### config.mk
export PLATFORM = ihp-sg13g2
export DESIGN_NAME = data_burst_controller
export DESIGN_NICKNAME = d
export VERILOG_FILES = /design/src/rtl/data_burst_controller.sv
export SDC_FILE = /design/constraint.sdc
export NUM_CORES = 1
export LEC_CHECK = 0
export ABC_AREA = 1
export BUFFER_PORTS_ARGS = -buffer_cell sg13g2_buf_2
export CAP_MARGIN = 10
export CORE_ASPECT_RATIO = 1.4
export CORE_MARGIN = 20
export CORE_UTILIZATION = 47
export DETAILED_ROUTE_END_ITERATION = 10
export HOLD_SLACK_MARGIN = 0.05
export PLACE_DENSITY_LB_ADDON = 0.1
export SLEW_MARGIN = 30
export SYNTH_ARGS = -nofsm -noshare
export SYNTH_HDL_FRONTEND = slang
export SYNTH_SLANG_ARGS = --single-unit
### constraint.sdc
create_clock -name clk -period 1.27 [get_ports clk]
set_input_delay 0.0635 -clock clk [delete_from_list [all_inputs] [get_ports clk]]
set_output_delay 0.0635 -clock clk [all_outputs]
set_load 0.05 [all_outputs]
### src/rtl/data_burst_controller.sv
// Moves data between the 256x8 register-bank array and the external burst interface, in bursts of at most max_burst_size beats.
// Define DB_TIMEOUT_EN to add a per-handshake watchdog that aborts a stalled transfer and sets db_err.
module data_burst_controller #(
  parameter int TIMEOUT_CYCLES = 255
) (
  input  logic       clk,
  input  logic       rst_n,
  input  logic       rb_db_start,
  input  logic       rb_db_rw,
  input  logic [7:0] rb_db_length,
  input  logic [7:0] rb_db_max_burst_size,
  input  logic [7:0] rb_db_data,
  input  logic       rb_db_ack,
  output logic       db_rb_req,
  output logic [8:0] db_rb_addr,
  output logic [7:0] db_rb_data,
  output logic       db_rb_idle,
  output logic       db_rb_rd_done,
  output logic       db_bi_req,
  output logic       db_bi_rw,
  output logic [8:0] db_bi_addr,
  output logic [7:0] db_bi_size,
  input  logic       bi_db_gnt,
  output logic [7:0] db_bi_wdata,
  output logic       db_bi_wvalid,
  input  logic       bi_db_wready,
  input  logic [7:0] bi_db_rdata,
  input  logic       bi_db_rvalid,
  output logic       db_err
);

  typedef enum logic [2:0] {
    S_IDLE, S_SETUP, S_REQ, S_WBEAT, S_RBEAT, S_BEND, S_DONE
  } state_e;

  state_e     state_q, state_d;
  logic       rw_q, rw_d;
  logic [7:0] mbs_q, mbs_d;
  logic [7:0] remaining_q, remaining_d;
  logic [7:0] beat_cnt_q, beat_cnt_d;
  logic [8:0] ptr_q, ptr_d;
  logic       err_q, err_d;

  logic [7:0] burst_size;
  logic       beat_done;
  logic       handshake;
  logic       timeout_hit;

  // The acknowledge only mirrors our own strobe; nothing here depends on it.
  logic unused_ack;
  assign unused_ack = rb_db_ack;

  assign burst_size = (remaining_q < mbs_q) ? remaining_q : mbs_q;
  assign beat_done  = ((state_q == S_WBEAT) && bi_db_wready) ||
                      ((state_q == S_RBEAT) && bi_db_rvalid);
  assign handshake  = beat_done || ((state_q == S_REQ) && bi_db_gnt);

`ifdef DB_TIMEOUT_EN
  localparam int TO_W = (TIMEOUT_CYCLES < 2) ? 1 : $clog2(TIMEOUT_CYCLES);

  logic [TO_W-1:0] to_cnt_q, to_cnt_d;
  logic            waiting;

  assign waiting     = (state_q == S_REQ) || (state_q == S_WBEAT) || (state_q == S_RBEAT);
  assign timeout_hit = waiting && !handshake && (to_cnt_q == TO_W'(TIMEOUT_CYCLES - 1));

  // Restart the count on every state change and every accepted handshake.
  always_comb begin
    to_cnt_d = to_cnt_q + TO_W'(1);
    if ((state_d != state_q) || handshake) to_cnt_d = '0;
  end

  always_ff @(posedge clk or negedge rst_n) begin
    if (!rst_n) to_cnt_q <= '0;
    else        to_cnt_q <= to_cnt_d;
  end
`else
  logic [31:0] unused_timeout;
  assign unused_timeout = 32'(TIMEOUT_CYCLES);
  assign timeout_hit    = 1'b0;
`endif

  // NOTE: sequential state uses non-blocking assignments so every flop samples pre-edge values.
  always_ff @(posedge clk or negedge rst_n) begin
    if (!rst_n) begin
      state_q     <= S_IDLE;
      rw_q        <= 1'b0;
      mbs_q       <= 8'd0;
      remaining_q <= 8'd0;
      beat_cnt_q  <= 8'd0;
      ptr_q       <= 9'd0;
      err_q       <= 1'b0;
    end else begin
      state_q     <= state_d;
      rw_q        <= rw_d;
      mbs_q       <= mbs_d;
      remaining_q <= remaining_d;
      beat_cnt_q  <= beat_cnt_d;
      ptr_q       <= ptr_d;
      err_q       <= err_d;
    end
  end

  // NOTE: every combinational output gets a default first so no path infers a latch.
  always_comb begin
    state_d = state_q;
    case (state_q)
      S_IDLE:  if (rb_db_start) state_d = S_SETUP;
      S_SETUP: state_d = (rb_db_length == 8'd0) ? S_DONE : S_REQ;
      S_REQ:   if (bi_db_gnt) state_d = rw_q ? S_WBEAT : S_RBEAT;
      S_WBEAT,
      S_RBEAT: if (beat_done && (beat_cnt_q == 8'd1)) state_d = S_BEND;
      S_BEND:  state_d = (remaining_q != 8'd0) ? S_REQ : S_DONE;
      S_DONE:  state_d = S_IDLE;
      default: state_d = S_IDLE;
    endcase
    if (timeout_hit) state_d = S_DONE;
  end

  always_comb begin
    rw_d        = rw_q;
    mbs_d       = mbs_q;
    remaining_d = remaining_q;
    beat_cnt_d  = beat_cnt_q;
    ptr_d       = ptr_q;
    err_d       = err_q;
    case (state_q)
      S_SETUP: begin
        rw_d        = rb_db_rw;
        mbs_d       = (rb_db_max_burst_size == 8'd0) ? 8'd1 : rb_db_max_burst_size;
        remaining_d = rb_db_length;
        ptr_d       = 9'd0;
        err_d       = 1'b0;
      end
      S_REQ:   if (bi_db_gnt) beat_cnt_d = burst_size;
      default: ;
    endcase
    if (beat_done) begin
      ptr_d       = ptr_q + 9'd1;
      remaining_d = remaining_q - 8'd1;
      beat_cnt_d  = beat_cnt_q - 8'd1;
    end
    if (timeout_hit) err_d = 1'b1;
  end

  always_comb begin
    db_rb_req     = 1'b0;
    db_rb_addr    = 9'd0;
    db_rb_data    = 8'd0;
    db_rb_idle    = 1'b0;
    db_rb_rd_done = 1'b0;
    db_bi_req     = 1'b0;
    db_bi_addr    = 9'd0;
    db_bi_size    = 8'd0;
    db_bi_wdata   = 8'd0;
    db_bi_wvalid  = 1'b0;
    case (state_q)
      S_IDLE: db_rb_idle = 1'b1;
      S_REQ: begin
        db_bi_req  = 1'b1;
        db_bi_addr = ptr_q;
        db_bi_size = burst_size;
      end
      S_WBEAT: begin
        db_rb_req    = 1'b1;
        db_rb_addr   = ptr_q;
        db_bi_wdata  = rb_db_data;
        db_bi_wvalid = 1'b1;
      end
      S_RBEAT: begin
        if (bi_db_rvalid) begin
          db_rb_req  = 1'b1;
          db_rb_addr = ptr_q;
          db_rb_data = bi_db_rdata;
        end
      end
      // An aborted transfer leaves err_q set, which suppresses the completion pulse.
      S_DONE:  db_rb_rd_done = !rw_q && !err_q;
      default: ;
    endcase
  end

  assign db_bi_rw = rw_q;
  assign db_err   = err_q;

endmodule

==> impl_metrics.tcl, run 1 <==
set metrics [dict create \
    critPathArrivalTime_ns 1.31 \
    io_pins 89 \
    dr.first_iter.drc_count 132 \
    fin_setup_tns_ns -0.611 \
    hold_depth 3 \
    start_kind "flip-flop" \
    ff2ff_path_depth 8 \
    dr.pass1.iters 4 \
    syn-num-nets 373 \
    dieHeight_um 152 \
    synth_top_area_share 0.427 \
    end_kind "output pin" \
    grtUsageTotal 0.0798 \
    cp_common_cell "nand2_2" \
    critPathBufInv 2 \
    tightest_slew_ns 0.250 \
    wl_metal2_mm 6.26 \
    area_growth_pct 49.7 \
    drc 0 \
    finalCritPeriodShare 1.08 \
    cts_root_buf "buf_4" \
    setup_viol 7 \
    gr-total-overflow 0 \
    ys_ff_latch 37 \
    wl_per_cell_um 22.6 \
    cp_top_family "simple AND/OR/NAND/NOR gates" \
    cts_tree "done" \
    avgSynthCellArea_um2 12.7 \
    drv_fanout 0 \
    cp.required_ns 1.21 \
    p_leak_uw 0.195 \
    relSlewSlack 0.900 \
    initial_core_util 0.483 \
    final_antenna_net_count 0 \
    tapcell.inserted 0 \
    viasPerCell 5.37 \
    synth_common_cells "56 x nand2_1, 47 x inv_1, 46 x nor2_1" \
    synth_cells 333 \
    layout-drive-gt1-share 0.338 \
    cts_buffers 9 \
    num_vias 2651 \
    yosysMostFrequentCell "nand2_1" \
    die-width_um 120 \
    synth_area_leaders "dfrbpq_1 43%, nand2_1 9.6%, nor2_1 7.9%" \
    status "complete, but fails checks" \
    numPortBuffers 86 \
    hold_path.class "in2reg" \
    cts_max_level 3 \
    yosysTopAreaCell "dfrbpq_1" \
    rsz0062_at_grt "true" \
    synth_cell_types 28 \
    slew_violations 0 \
    grt_pass1_vias 2535 \
    grt_max_degree 9 \
    fmaxAchievable_mhz 728 \
    finClkSkew_ns 0.00774 \
    cp.depth 14 \
    cts.clk_slew.worst_paths_ns 0.04 \
    final_nets 529 \
    drv_cap 0 \
    crit_chain "inv_4 > nand2_2 > nand2_2 > nand2_1 > nand2_1 > nand2_2 > nand2_2 > nand2_2 > nand2_2 > nand2_2 > nand2_2 > nand2_2 > and3_1 > buf_8" \
    routed_wl_mm 11.2 \
    core.rowCount 29 \
    yosysSeqAreaShare 0.427 \
    clk_latency_ns 0.22 \
    die-area_mm2 0.0183 \
    antenna_cells 0 \
    route.metal3.wl_mm 4.60 \
    core_mm2 0.00879 \
    ys_warn_count 1 \
    period_minus_slack_ns 1.37 \
    violations "negative setup slack" \
    syn_area_mm2 0.00425 \
    crit_fanout 7 \
    ir_drop_uv 12900 \
    cts.sinks 37 \
    cp_slowest_cell "dfrbpq_2" \
    power.density_mw_per_mm2 1020 \
    critPathMaxStageDelay_ns 0.20 \
    fill_cells 462 \
    holdWs_ns 0.0719 \
    finalHoldViolCount 0 \
    gp_congestion 0.563 \
    wl_metal4_um 306 \
    place_hpwl_mm 8.52 \
    worst_slack_ns -0.104 \
    final_util 0.723 \
    place_area_mm2 0.00527 \
    antenna_found_initial 0 \
    grt_pass1_wl_mm 16.3 \
    stdcell_area_mm2 0.00635 \
    clockBufferDepth 2 \
    ys.flop_type "dfrbpq_1" \
    critPathKind "reg2out" \
]
[kinds of logic after synthesis]
logic type	synth area share
other cells	0.00171
buf+inv	0.0803
compound gates	0.111
simple gates	0.365
mux	0.00427
xor+xnor	0.0103
flops	0.427
[per-layer routing]
layer	share of wire	GRT usage	up-vias
Metal2	0.56	0.213	1160
Metal5	0	0	-
Metal3	0.41	0.116	59
Metal1	-	-	1432
Metal4	0.027	0.00101	0
[repair_timing]
item / 4_1_cts / 5_1_grt
setup endpoints to repair: 23 / 63
setup buffers: 8 / 8
hold buffers: 14 / 0
gates resized for setup: 45 / 70
pin swaps: 7 / 12
hold endpoints to repair: 14 / 0
[state kept, by name, summed over array words and instances, names as in the netlist]
register	count
beat_cnt_q	8
state_q	3
ptr_q	9
mbs_q	8
remaining_q	8
db_bi_rw	1
[layout by cell type (no fill, tap or decap), types with 2 or more instances in the layout]
cell / instances
dfrbpq_2: 6
nor2b_1: 19
nand2_1: 40
inv_1: 44
nor2_1: 24
dfrbpq_1: 31
a21oi_2: 2
nor2_2: 25
nor3_1: 4
a21oi_1: 13
o21ai_1: 23
inv_4: 4
a221oi_1: 2
buf_2: 67
a22oi_1: 9
nor4_1: 5
nand2_2: 17
buf_8: 25
nand3_1: 34
xnor2_1: 2
buf_4: 13
dlygate4sd3_1: 14
buf_1: 48
and3_1: 8
inv_2: 4
nor3_2: 4
[power by group]
| part | switching [uW] | total (uW) | internal [uW] |
|---|---|---|---|
| logic | 2050 | 3390 | 1330 |
| registers | 232 | 2500 | 2260 |
| clock network | 277 | 579 | 302 |
| total | 2560 | 6460 | 3900 |
[metrics by stage]
stage / setup WS (ns) / cells / power (uW)
floorplan: -0.109 / 333 / 4310
global placement: 0.0312 / 450 / 5170
detailed placement: 0.0269 / 450 / 5220
CTS: -0.105 / 488 / 6190
global route: -0.223 / 494 / 6870
finish: -0.104 / 494 / 6460
[cell type report]
cell class / count / area [um^2] / area share
tie cells: 1 / 7.26 / 0.00114
clock inverters: 3 / 16.3 / 0.00257
inverters: 49 / 296 / 0.0465
clock buffers: 13 / 160 / 0.0251
flip-flops and latches: 37 / 1820 / 0.287
repair buffers: 154 / 1800 / 0.284
multi-input cells: 237 / 2250 / 0.354
[worst min-delay path, stage by stage]
cell     delay, ns
buf_2         0.06
nand2_1       0.05
nand3_1       0.07
[path summary, 6_finish.rpt]
check	startpoint	slack, ns	end
max	remaining_q[1]$_DFFE_PN0P_	-0.10	db_bi_size[0]
min	rb_db_length[5]	0.07	remaining_q[5]$_DFFE_PN0P_
max reg2reg	remaining_q[2]$_DFFE_PN0P_	0.02	state_q[2]$_DFFE_PN0P_
min reg2reg	ptr_q[8]$_DFFE_PN0P_	0.31	ptr_q[8]$_DFFE_PN0P_
max in group asynchronous	rst_n	0.77	ptr_q[3]$_DFFE_PN0P_
min in group asynchronous	rst_n	0.08	remaining_q[2]$_DFFE_PN0P_
No activity file was read; power rests on OpenSTA's default activity.
==> run 2, diff against run 1 <==
==> constraint.sdc (replaced) <==
create_clock -name clk -period 1.27 [get_ports clk]
set_input_delay 0.0635 -clock clk [delete_from_list [all_inputs] [get_ports clk]]
set_output_delay 0.0635 -clock clk [all_outputs]
set_load 0.02 [all_outputs]
==> run 2 against run 1 <==
- via count down 2.0%
- hold slack worse by 0.0024 ns
- critical endpoint is now db_bi_size[6]
- global-route usage down 0.34 points
- the flow still finishes with violations (negative setup slack)
- cell count down 0.40%
- power down 8.5%
- die area unchanged
- combinational power down 15%
- wire length down 6.6%
- critical path type unchanged
- core utilization down 3.8 points
==> impl_metrics.tcl, run 2 (synthesis gave the netlist of run 1 again) <==
set metrics [dict create \
    status "complete, but fails checks" \
    violations "negative setup slack" \
    viasPerCell 5.28 \
    core.rowCount 29 \
    antenna_cells 0 \
    setup_viol 7 \
    end_kind "output pin" \
    mostFrequentLayoutCells "91 x buf_2, 42 x inv_1, 41 x buf_1, 40 x nand2_1, 38 x nor2_1" \
    grtUsageTotal 0.0764 \
    routed_wl_mm 10.4 \
    grt_pass1_wl_mm 15.7 \
    critPathArrivalTime_ns 1.32 \
    holdWs_ns 0.0695 \
    area_growth_pct 41.8 \
    antenna_found_initial 0 \
    wl_metal4_um 289 \
    critPathMaxStageDelay_ns 0.21 \
    fin_cells 492 \
    critPathBufInv 3 \
    start_kind "flip-flop" \
    place_hpwl_mm 8.29 \
    gr-total-overflow 0 \
    crit_fanout 3 \
    cts_root_buf "buf_4" \
    cts_tree "done" \
    finClkSkew_ns 0.00798 \
    clk_latency_ns 0.22 \
    grt_max_degree 9 \
    finalHoldViolCount 0 \
    place_inst 445 \
    gp_congestion 0.555 \
    cp_common_cell "nand2_2" \
    ir_drop_uv 9970 \
    p_leak_uw 0.210 \
    final_nets 531 \
    worst_slack_ns -0.111 \
    tightest_slew_ns 0.223 \
    core_mm2 0.00879 \
    dr.pass1.iters 4 \
    route.metal3.wl_mm 4.48 \
    drc 0 \
    cts_max_level 3 \
    grt_pass1_vias 2489 \
    finalCritPeriodShare 1.09 \
    die-area_mm2 0.0183 \
    largest_register_ffs 9 \
    period_minus_slack_ns 1.38 \
    cp.required_ns 1.21 \
    wl_metal2_mm 5.66 \
    cp_top_family "simple AND/OR/NAND/NOR gates" \
    place_area_mm2 0.00523 \
    initial_core_util 0.483 \
    num_vias 2599 \
    final_antenna_net_count 0 \
    cp_slowest_cell "dfrbpq_2" \
    crit_chain "inv_4 > nor2_2 > nor2_2 > nand2_2 > nand2_2 > nand2_1 > nand2_1 > nand2_1 > nand2_1 > nand2_2 > nand2_2 > buf_2 > nand2_2 > and3_1 > buf_8" \
    wl_per_cell_um 21.2 \
    die-width_um 120 \
    io_pins 89 \
    drv_cap 0 \
    stdcell_area_mm2 0.00602 \
    cts.sinks 37 \
    layout-drive-gt1-share 0.319 \
    cts.clk_slew.worst_paths_ns 0.04 \
    relSlewSlack 0.911 \
    critPathKind "reg2out" \
    cts_buffers 9 \
    slew_violations 0 \
    rsz0062_at_grt "true" \
    layout_commonest_cell "buf_2" \
    drv_fanout 0 \
    clockBufferDepth 2 \
    power.density_mw_per_mm2 983 \
    final_util 0.685 \
    tapcell.inserted 0 \
    pre_cts_ws_ns 0.0407 \
    top_register "ptr_q" \
    numPortBuffers 86 \
    hold_path.class "in2reg" \
    dr.first_iter.drc_count 168 \
    dieHeight_um 152 \
    fmaxAchievable_mhz 724 \
]
run 2: stage by stage:
stage	TNS, ns	power (uW)
after CTS	-0.532	5700
after global placement	0	4760
after detailed placement	0	4800
after floorplan	0	4010
final	-0.636	5920
after global routing	-1.50	6320
run 2: timing repair:
| item | CTS | global route |
|---|---|---|
| hold buffers | 14 | 1 |
| setup buffers | 7 | 14 |
| endpoints found under the hold margin | 14 | 4 |
| setup endpoints to repair | 12 | 45 |
| gates resized for setup | 24 | 33 |
| pin swaps | 3 | 12 |
| gates cloned | 0 | 0 |
run 2: power by group:
part	switching (uW)	internal, uW	total (uW)
Combinational	1650	1240	2890
Clock	257	266	524
Sequential	239	2270	2510
Total	2140	3770	5920
run 2: worst paths after layout:
kind | slack (ns) | from | end | cells after the start
hold / removal | 0.07 | rb_db_length[5] | remaining_q[5]$_DFFE_PN0P_ | 3
setup / recovery | -0.11 | remaining_q[1]$_DFFE_PN0P_ | db_bi_size[6] | 15
hold reg to reg | 0.31 | ptr_q[0]$_DFFE_PN0P_ | ptr_q[0]$_DFFE_PN0P_ | 1
max in group asynchronous | 0.43 | rst_n | remaining_q[6]$_DFFE_PN0P_ | 4
min in group asynchronous | 0.42 | rst_n | mbs_q[5]$_DFFE_PN0P_ | 2
setup reg to reg | 0.04 | state_q[1]$_DFFE_PN0P_ | ptr_q[7]$_DFFE_PN0P_ | 11
run 2: worst min-delay path: stages:
cell     delay [ns]
buf_2          0.06
nand2_1        0.05
nand3_1        0.05
run 2: layer usage:
| metal | GRT usage | part of all wire |
|---|---|---|
| Metal5 | 0 | 0 |
| Metal4 | 0 | 0.028 |
| Metal3 | 0.115 | 0.43 |
| Metal2 | 0.200 | 0.54 |
run 2: area by class of cell:
type / count / area, um^2
clock buffers: 9 / 131
multi-input cells: 237 / 2180
flip-flops and latches: 37 / 1820
tie cells: 1 / 7.26
inverters: 49 / 303
repair buffers: 156 / 1550
fillers: 463 / 2770
clock inverters: 3 / 16.3
==> run 3, diff against run 2 <==
--- a/config.mk
+++ b/config.mk
@@ -5,12 +5,11 @@
 export SDC_FILE = /design/constraint.sdc
 export NUM_CORES = 1
 export LEC_CHECK = 0
-export ABC_AREA = 1
 export BUFFER_PORTS_ARGS = -buffer_cell sg13g2_buf_2
 export CAP_MARGIN = 10
 export CORE_ASPECT_RATIO = 1.4
 export CORE_MARGIN = 20
-export CORE_UTILIZATION = 47
+export CORE_UTILIZATION = 48
 export DETAILED_ROUTE_END_ITERATION = 10
 export HOLD_SLACK_MARGIN = 0.05
 export PLACE_DENSITY_LB_ADDON = 0.1
==> run 3 against run 2 <==
- the flow still finishes with violations (negative setup slack)
- cell count rose by 2.4%
- critical path depth fell by 6
- register-to-register slack got worse by 0.06 ns
- first-iteration DRC count fell by 17%
- sequential share of layout area fell by 1.8 points
- final area rose by 6.8%
- wire length rose by 15%
- die area rose by 5.4%
- clock power rose by 2%
- setup slack got worse by 0.095 ns
- combinational power rose by 11%
- critical path type unchanged
- critical endpoint is now db_bi_size[5]
- largest power group unchanged
- highest routed layer unchanged
==> impl_metrics.tcl, run 3 <==
set metrics [dict create \
    routed_wl_mm 12.0 \
    ys_warn_count 1 \
    cts_buffers 9 \
    antenna_found_initial 0 \
    drv_cap 0 \
    synth_top_area_share 0.388 \
    crit_fanout 8 \
    power_frac_comb 0.508 \
    die-width_um 123 \
    fill_cells 501 \
    tightest_slew_ns 0.277 \
    worst_slack_ns -0.206 \
    status "complete, but fails checks" \
    wl_metal2_mm 7.10 \
    critPathMaxStageDelay_ns 0.20 \
    antenna_cells 0 \
    route.metal3.wl_mm 4.62 \
    grt_max_degree 9 \
    cp_top_family "buffers and inverters" \
    p_int_uw 4020 \
    layout-drive-gt1-share 0.300 \
    cts_root_buf "buf_4" \
    crit_path_start "remaining_q[6]$_DFFE_PN0P_" \
    synth_cells 336 \
    start_kind "flip-flop" \
    min-delay-start "bi_db_gnt" \
    initial_core_util 0.496 \
    dieHeight_um 157 \
    crit_chain "nor2b_2 > o21ai_1 > buf_1 > buf_1 > and3_2 > buf_8 > o21ai_1 > a21oi_2 > buf_8" \
    cts_max_level 3 \
    yosysSeqAreaShare 0.388 \
    grtUsageTotal 0.0829 \
    cts.sinks 37 \
    cp.required_ns 1.21 \
    violations "negative setup slack" \
    final_antenna_net_count 0 \
    pwr-share-seq 0.407 \
    critPathArrivalTime_ns 1.41 \
    gp_congestion 0.584 \
    power.share.clock 0.085 \
    ys_ff_latch 37 \
    power.density_mw_per_mm2 978 \
    critPathKind "reg2out" \
    syn-num-nets 376 \
    critPathBufInv 4 \
    viasPerCell 5.70 \
    synth_area_leaders "dfrbpq_1 39%, o21ai_1 8.4%, and2_1 8.0%" \
    relSlewSlack 0.889 \
    cts_tree "done" \
    stdcell_area_mm2 0.00643 \
    place_area_mm2 0.00569 \
    top_register "ptr_q" \
    core_mm2 0.00942 \
    avgSynthCellArea_um2 13.9 \
    rsz0062_at_grt "true" \
    yosysMostFrequentCell "o21ai_1" \
    area_growth_pct 37.6 \
    final_nets 543 \
    sw_frac_of_total 0.360 \
    slew_violations 0 \
    dr.pass1.iters 4 \
    grt_pass1_vias 2763 \
    finalCritPeriodShare 1.16 \
    numPortBuffers 86 \
    grt_pass1_wl_mm 17.9 \
    core.rowCount 30 \
    io_pins 89 \
    tapcell.inserted 0 \
    cts.clk_slew.worst_paths_ns 0.04 \
    multi_input_area_mm2 0.00260 \
    rr_startpoint "remaining_q[1]$_DFFE_PN0P_" \
    period_minus_slack_ns 1.48 \
    regArea_mm2 0.00183 \
    num_vias 2871 \
    syn_area_mm2 0.00467 \
    dr.first_iter.drc_count 140 \
    yosysTopAreaCell "dfrbpq_1" \
    drv_fanout 0 \
    synth_cell_types 33 \
    wl_per_cell_um 23.8 \
    fin_setup_tns_ns -1.40 \
    mostFrequentLayoutCells "91 x buf_2, 59 x buf_1, 43 x o21ai_1, 39 x and2_1, 27 x nand3_1" \
    hold_path.class "in2reg" \
    end_kind "output pin" \
    finClkSkew_ns 0.00632 \
    largest_register_ffs 9 \
    ir_drop_uv 12800 \
    gr-total-overflow 0 \
    place_hpwl_mm 9.37 \
    p_leak_uw 0.230 \
    finalHoldViolCount 0 \
    wl_metal4_um 272 \
    cp_slowest_cell "dfrbpq_2" \
    clk_latency_ns 0.22 \
    clockBufferDepth 2 \
    layout_commonest_cell "buf_2" \
    die-area_mm2 0.0193 \
    switching_power_uw 2270 \
    setup_viol 10 \
    drc 0 \
    ys.flop_type "dfrbpq_1" \
    synth_common_cells "43 x o21ai_1, 41 x and2_1, 37 x dfrbpq_1" \
    fmaxAchievable_mhz 678 \
]
-- run 3: repair_timing --
| action | CTS | global route |
|---|---|---|
| gates cloned | 0 | 0 |
| setup endpoints to repair | 10 | 55 |
| pin swaps | 9 | 22 |
| hold buffers | 13 | 1 |
| gates resized for setup | 14 | 36 |
| endpoints found under the hold margin | 13 | 1 |
| setup buffers | 11 | 10 |
-- run 3: cell type report --
type                            count  area share
Multi-Input combinational cell    262       0.404
Clock buffer                        9      0.0203
Sequential cell                    37       0.285
Timing Repair Buffer              175       0.271
Clock inverter                      3     0.00254
Inverter                           17      0.0158
Tie cell                            1     0.00113
-- run 3: path summary, 6_finish.rpt --
check	end	slack [ns]	cells past startpoint
max reg2reg	beat_cnt_q[4]$_DFFE_PN0P_	-0.02	10
min in group asynchronous	state_q[1]$_DFFE_PN0P_	0.09	1
max in group asynchronous	beat_cnt_q[2]$_DFFE_PN0P_	0.88	2
max	db_bi_size[5]	-0.21	9
min	beat_cnt_q[7]$_DFFE_PN0P_	0.07	3
min reg2reg	mbs_q[3]$_DFFE_PN0P_	0.32	2
-- run 3: cell families (layout without fill, tap and decap cells) --
family	after synthesis	in the layout	synth area share
simple gates	173	173	0.340
compound gates	77	77	0.160
flops	37	37	0.388
buf+inv	36	204	0.0657
mux	10	10	0.0389
xor+xnor	2	2	0.00622
other cells	1	1	0.00155
-- run 3: metrics by stage --
| stage | cells | utilization | total power, uW | setup WS [ns] | hold slack, ns |
|---|---|---|---|---|---|
| after floorplan | 336 | - | 4260 | 0.128 | 0.159 |
| after global placement | 458 | 0.605 | 5140 | 0.0375 | 0.227 |
| after detailed placement | 458 | 0.605 | 5190 | -0.00276 | 0.231 |
| after CTS | 494 | 0.655 | 5910 | -0.104 | 0.0547 |
| after global routing | 504 | 0.683 | 6660 | -0.300 | 0.0577 |
| final | 504 | 0.683 | 6290 | -0.206 | 0.0715 |
-- run 3: power groups by stage --
stage	combinational, uW	sequential [uW]	clock (uW)
2_1_floorplan	1800	2460	0
3_3_place_gp	2600	2530	0
3_5_place_dp	2650	2540	0
4_1_cts	2830	2540	545
5_1_grt	3460	2610	588
6_report	3200	2560	533
-- run 3: per-layer routing --
| layer | global-route usage | vias up | part of all wire |
|---|---|---|---|
| Metal1 | - | 1538 | - |
| Metal2 | 0.237 | 1279 | 0.59 |
| Metal3 | 0.113 | 54 | 0.39 |
| Metal4 | 0 | 0 | 0.023 |
| Metal5 | 0 | - | 0 |
-- run 3: tightest hold or removal path, cell delays in order --
cell	delay (ns)
buf_2	0.07
nand2_2	0.07
o21ai_1	0.06
